File: config.mk
export PLATFORM = ihp-sg13g2
export DESIGN_NAME = fp_mul_pipe
export DESIGN_NICKNAME = d
export VERILOG_FILES = /design/src/rtl/fp_pkg.sv /design/src/rtl/fp_round_pack.sv /design/src/rtl/fp_mul_pipe.sv
export SDC_FILE = /design/constraint.sdc
export NUM_CORES = 2
export LEC_CHECK = 0
export BUFFER_PORTS_ARGS = -buffer_cell sg13g2_buf_4
export CELL_PAD_IN_SITES_DETAIL_PLACEMENT = 1
export CELL_PAD_IN_SITES_GLOBAL_PLACEMENT = 2
export CORE_MARGIN = 20
export CORE_UTILIZATION = 41
export CTS_CLUSTER_SIZE = 7
export DETAILED_ROUTE_END_ITERATION = 8
export PLACE_DENSITY = 0.83
export SLEW_MARGIN = 20
export SYNTH_ARGS = -nofsm -noshare
export SYNTH_HDL_FRONTEND = slang
export SYNTH_SLANG_ARGS = --single-unit
File: constraint.sdc
create_clock -name clk -period 5.8 [get_ports clk]
set_clock_uncertainty 0.15 [all_clocks]
set_input_delay 0.29 -clock clk [delete_from_list [all_inputs] [get_ports clk]]
set_output_delay 0.29 -clock clk [all_outputs]
set_load 0.005 [all_outputs]
File: src/rtl/fp_pkg.sv
// Shared classes, flag indices and width helpers for the pipelined FP multiplier.
package fp_pkg;

   typedef enum logic [1:0] {FP_ZERO, FP_NORM, FP_INF, FP_NAN} fp_class_e;

   localparam int FLG_INV = 3;
   localparam int FLG_OVF = 2;
   localparam int FLG_UNF = 1;
   localparam int FLG_INX = 0;

   function automatic int fp_width(input int exp_w, input int man_w);
      return 1 + exp_w + man_w;
   endfunction

   function automatic int fp_bias(input int exp_w);
      return (1 << (exp_w - 1)) - 1;
   endfunction

   function automatic int fp_prod_w(input int man_w);
      return 2 * man_w + 2;
   endfunction

endpackage

File: src/rtl/fp_round_pack.sv
// Stage-3 combinational logic: normalise, round-to-nearest-even, range check,
// special-case selection and exception flags.
module fp_round_pack import fp_pkg::*; #(
   parameter  int EXP_W = 8,
   parameter  int MAN_W = 23,
   localparam int W     = fp_width(EXP_W, MAN_W),
   localparam int PW    = fp_prod_w(MAN_W)
) (
   input  logic             sign,
   input  fp_class_e        cls_a,
   input  fp_class_e        cls_b,
   input  logic [EXP_W+1:0] esum,
   input  logic [PW-1:0]    prod,
   output logic [W-1:0]     res,
   output logic [3:0]       flags
);

   localparam logic [EXP_W+1:0] EXP_MAX = {2'b00, {EXP_W{1'b1}}};

   logic [PW-2:0]    norm;
   logic [MAN_W-1:0] frac;
   logic             guard;
   logic             sticky;
   logic             rnd_up;
   logic [MAN_W:0]   frac_rnd;
   logic [EXP_W+1:0] exp_fin;
   logic             any_nan;
   logic             any_inf;
   logic             any_zero;
   logic             ovf;
   logic             unf;

   always_comb begin
      res      = '0;
      flags    = '0;
      // Leading one ends up just above norm's top bit in both product ranges
      norm     = prod[PW-1] ? prod[PW-2:0] : {prod[PW-3:0], 1'b0};
      frac     = norm[PW-2 -: MAN_W];
      guard    = norm[MAN_W];
      sticky   = |norm[MAN_W-1:0];
      rnd_up   = guard & (sticky | frac[0]);
      frac_rnd = {1'b0, frac} + {{MAN_W{1'b0}}, rnd_up};
      exp_fin  = esum + {{(EXP_W+1){1'b0}}, prod[PW-1]}
                      + {{(EXP_W+1){1'b0}}, frac_rnd[MAN_W]};
      ovf      = !exp_fin[EXP_W+1] && (exp_fin >= EXP_MAX);
      unf      = exp_fin[EXP_W+1] || (exp_fin == '0);
      any_nan  = (cls_a == FP_NAN)  || (cls_b == FP_NAN);
      any_inf  = (cls_a == FP_INF)  || (cls_b == FP_INF);
      any_zero = (cls_a == FP_ZERO) || (cls_b == FP_ZERO);

      if (any_nan || (any_inf && any_zero)) begin
         res            = {sign, {(EXP_W+MAN_W){1'b1}}};
         flags[FLG_INV] = 1'b1;
      end else if (any_inf) begin
         res = {sign, {EXP_W{1'b1}}, {MAN_W{1'b0}}};
      end else if (any_zero) begin
         res = {sign, {(W-1){1'b0}}};
      end else if (ovf) begin
         res            = {sign, {EXP_W{1'b1}}, {MAN_W{1'b0}}};
         flags[FLG_OVF] = 1'b1;
         flags[FLG_INX] = 1'b1;
      end else if (unf) begin
         res            = {sign, {(W-1){1'b0}}};
         flags[FLG_UNF] = 1'b1;
         flags[FLG_INX] = 1'b1;
      end else begin
         res            = {sign, exp_fin[EXP_W-1:0], frac_rnd[MAN_W-1:0]};
         flags[FLG_INX] = guard | sticky;
      end
   end

endmodule

File: src/rtl/fp_mul_pipe.sv
// Three-stage pipelined IEEE754 multiplier with valid/ready handshake and
// a single global advance enable.
module fp_mul_pipe import fp_pkg::*; #(
   parameter  int EXP_W = 8,
   parameter  int MAN_W = 23,
   localparam int W     = fp_width(EXP_W, MAN_W)
) (
   input  logic         clk,
   input  logic         rst,
   input  logic         in_valid,
   output logic         in_ready,
   input  logic [W-1:0] op1,
   input  logic [W-1:0] op2,
   output logic         out_valid,
   input  logic         out_ready,
   output logic [W-1:0] res,
   output logic [3:0]   flags
);

   localparam int               PW   = fp_prod_w(MAN_W);
   localparam logic [EXP_W+1:0] BIAS = (EXP_W+2)'(fp_bias(EXP_W));

   function automatic fp_class_e classify(input logic [EXP_W-1:0] e,
                                          input logic [MAN_W-1:0] f);
      if (e == '0) return FP_ZERO;
      if (e == '1) return (f == '0) ? FP_INF : FP_NAN;
      return FP_NORM;
   endfunction

   logic             en;
   logic             v1;
   logic             v2;
   logic             s1_sign;
   fp_class_e        s1_ca;
   fp_class_e        s1_cb;
   logic [EXP_W+1:0] s1_esum;
   logic [MAN_W:0]   s1_ma;
   logic [MAN_W:0]   s1_mb;
   logic             s2_sign;
   fp_class_e        s2_ca;
   fp_class_e        s2_cb;
   logic [EXP_W+1:0] s2_esum;
   logic [PW-1:0]    s2_prod;
   logic [W-1:0]     rp_res;
   logic [3:0]       rp_flags;

   assign en       = !out_valid || out_ready;
   assign in_ready = en;

   always_ff @(posedge clk or negedge rst) begin
      if (!rst) begin
         v1        <= 1'b0;
         v2        <= 1'b0;
         out_valid <= 1'b0;
         res       <= '0;
         flags     <= '0;
      end else if (en) begin
         v1        <= in_valid;
         v2        <= v1;
         out_valid <= v2;
         res       <= rp_res;
         flags     <= rp_flags;
      end
   end

   always_ff @(posedge clk) begin
      if (en && in_valid) begin
         s1_sign <= op1[W-1] ^ op2[W-1];
         s1_ca   <= classify(op1[W-2 -: EXP_W], op1[MAN_W-1:0]);
         s1_cb   <= classify(op2[W-2 -: EXP_W], op2[MAN_W-1:0]);
         s1_esum <= {2'b00, op1[W-2 -: EXP_W]} + {2'b00, op2[W-2 -: EXP_W]} - BIAS;
         s1_ma   <= {1'b1, op1[MAN_W-1:0]};
         s1_mb   <= {1'b1, op2[MAN_W-1:0]};
      end
      if (en) begin
         s2_sign <= s1_sign;
         s2_ca   <= s1_ca;
         s2_cb   <= s1_cb;
         s2_esum <= s1_esum;
         s2_prod <= PW'(s1_ma) * PW'(s1_mb);
      end
   end

   fp_round_pack #(.EXP_W(EXP_W), .MAN_W(MAN_W)) u_round_pack (
      .sign  (s2_sign),
      .cls_a (s2_ca),
      .cls_b (s2_cb),
      .esum  (s2_esum),
      .prod  (s2_prod),
      .res   (rp_res),
      .flags (rp_flags)
   );

endmodule

==> summary.md <==
| Metric | Value |
|---|---|
| GRT overflow | `0` |
| Max-fanout violation count | `1` |
| Clock transition at path regs | `30 ps` |
| Final worst-path cycle share | `92.8%` |
| Area growth from synthesis to layout | `1.45%` |
| Cts repair resizes | `0` |
| Metal3 WL | `82.0 mm` |
| CTS tree | `built` |
| Initial core utilization | `41.5%` |
| Post-Syn Area | `0.0671 mm²` |
| Vias | `37674` |
| Rel. slew slack | `58.9%` |
| WP data arrival | `5420 ps` |
| Metal4 WL | `3.68 mm` |
| Post-Layout Cell Count | `5978` |
| Maximum clock rate | `186 MHz` |
| Post-DP HPWL | `143 mm` |
| Largest net degree at the start of global routing | `17` |
| Gpl congestion | `0.485` |
| Startpoint Class | `flop` |
| Crit path largest cell delay | `260 ps` |
| First-pass GRT wire length | `258 mm` |
| Failing checks | `max-fanout violations` |
| Tap cells | `0` |
| Top-count cell post-synth | `nand2_1` |
| Layout fillers | `12500` |
| Synth top area share | `16.3%` |
| IO buf count | `105` |
| Die W | `445 µm` |
| Core region area | `0.162 mm²` |
| Min-Delay Path Class | `in -> reg` |
| Share of layout cells above drive strength 1 | `4.53%` |
| Drt total wl | `170 mm` |
| Tightest Pin Transition | `1030 ps` |
| H-tree depth | `5` |
| Register area share after synthesis | `11.9%` |
| Final instance area | `0.0681 mm²` |
| Initial detailed-routing violation count | `1776` |
| Antenna-violating nets left | `0` |
| Minimum clock period | `5380 ps` |
| Endpoint class of the critical path | `flop` |
| CTS Buf Count | `49` |
| TNS Setup | `0 ps` |
| Post-synthesis instance total | `5815` |
| Via/cell ratio | `6.30` |
| Placed Instances | `5869` |
| I/O pins | `106` |
| Run status | `finished with violations` |
| Placement Rows | `106` |
| Drt wl/cell | `28.4 µm` |
| Post-synth top flop | `dfrbpq_1` |
| Avg Cell Area, Syn | `11.5 µm²` |
| Fin util | `42.1%` |
| CTS root buf | `buf_16` |
| Worst path required time | `5840 ps` |
| Crit-path most repeated cell | `xnor2_1` |
| Worst-Skew Late Latency | `340 ps` |
| Die area | `0.198 mm²` |
| Slew Limit Fails | `0` |
| Crit Path Max Fanout | `8` |
| Library cells used by synthesis | `44` |
| Unrepaired setup endpoints after global routing | `yes` |
| DRT Metal2 WL | `84.0 mm` |
| Yosys warning total | `1` |
| Clk sinks | `163` |
| Vias in the first global route | `38515` |
| Die Span Y | `445 µm` |
| Crit Path Class | `reg -> reg` |
| Final net count | `6045` |
| GRT Total Usage | `10.8%` |
| Largest area contributor in the netlist | `xnor2_1` |
| Longest Clk Path Bufs | `3` |
| Initial antenna violation count | `0` |
| Drt pass-1 iters | `5` |
| Endpoints failing setup | `0` |
| Final hold violations | `0` |
| Post-route DRC | `0` |
| Top cells by area, synth | `xnor2_1 16%, dfrbpq_1 12%, nand2_1 9.9%` |
| Maxcap violations | `0` |
| Crit-path slowest cell | `xnor2_1` |
| Synth cell count leaders | `912 x nand2_1, 755 x xnor2_1, 646 x o21ai_1` |
| Antenna diode count | `0` |
| FF+latch count, synth | `163` |
| Placed Area | `0.0650 mm²` |
==> worst paths after layout <==
kind / slack [ps] / to / depth (start not counted) / start
worst max register to register: 420 / s2_prod[46]$_DFFE_PP_ / 32 / s1_mb[7]$_DFFE_PP_
worst max-delay path: 420 / s2_prod[46]$_DFFE_PP_ / 32 / s1_mb[7]$_DFFE_PP_
worst min-delay path: 50 / s1_mb[13]$_DFFE_PP_ / 2 / op2[13]
min in group asynchronous: 400 / flags[3]$_DFFE_PN0P_ / 2 / rst
worst min register to register: 130 / s1_ca[0]$_SDFFCE_PP0P_ / 2 / s1_ca[0]$_SDFFCE_PP0P_
max in group asynchronous: 4780 / res[15]$_DFFE_PN0P_ / 3 / rst
==> layout by cell type (no fill, tap or decap), types with 8 or more instances in the layout <==
cell type      instances
nor2b_1               80
xnor2_1              755
nor3_1                67
and3_1                42
a21oi_1              395
and2_1               182
nand2_1              912
dlygate4sd3_1         50
buf_2                 38
nor2_1               408
xor2_1               268
o21ai_1              646
mux2_1               103
or3_1                 28
nand2_2               23
nand3b_1              17
nor2_2                 8
or2_1                148
a21o_1               121
inv_1                174
nand4_1              102
and4_1                20
buf_16                49
dfrbpq_1             163
a221oi_1              63
a21oi_2               14
nor4_1                38
buf_1                391
nand3_1              137
buf_4                112
nand2b_1             103
a22oi_1              164
tiehi                124
==> metal layers <==
layer	global-route usage [%]	share of wire, %	vias to the layer above
Metal5	0	0.12	-
Metal1	-	-	19605
Metal2	24.6	49	17485
Metal3	19.2	48	564
Metal4	0	2.2	20
==> state kept, by name, summed over array words and instances, names as in the netlist, 2 cells and up <==
name	flops
s1_ma	23
s1_mb	23
s1_cb	2
s1_ca	2
s2_cb	2
s2_prod	48
s2_esum	10
s2_ca	2
flags	4
res	32
s1_esum	10
==> worst max-delay path, delay by kind of cell, from the launching register on <==
| family | cells | cell delay (ps) |
|---|---|---|
| xor+xnor | 9 | 1500 |
| simple gates | 7 | 940 |
| compound gates | 11 | 1440 |
| flops | 1 | 240 |
| buf+inv | 5 | 1020 |
==> per-stage QoR <==
step	setup slack [ps]	hold WS [ps]
2_1_floorplan	1700	110
3_3_place_gp	528	117
3_5_place_dp	373	126
4_1_cts	382	1.54
5_1_grt	-4.15	0.542
6_report	417	49.8
==> layout make-up <==
class,instances,area (µm²),area share [%]
clock inverter,3,16.3,0.0240
multi-input combinational,4868,50400,73.9
inverter,179,992,1.46
tie,124,900,1.32
clock buffer,49,2220,3.26
sequential,163,7990,11.7
timing repair buffer,592,5650,8.29
==> kinds of logic (layout without fill, tap and decap cells) <==
family | count (synthesis) | after routing | synth area share, %
AND/OR/NAND/NOR | 2337 | 2337 | 29.3
buffers and inverters | 783 | 823 | 13.1
flip-flops | 163 | 163 | 11.9
XOR/XNOR | 1023 | 1023 | 22.1
multiplexers | 104 | 104 | 2.84
AO/OA/AOI/OAI | 1404 | 1404 | 20.7
other | 1 | 124 | 0.0108
==> repair_timing <==
action | CTS | global route
endpoints found under the setup margin | 0 | 4
hold buffers | 28 | 22
setup buffers | 0 | 7
endpoints found under the hold margin | 29 | 14
Power is not shown: default switching activity piles up to over one toggle a cycle in this logic, so the estimate is an artifact.
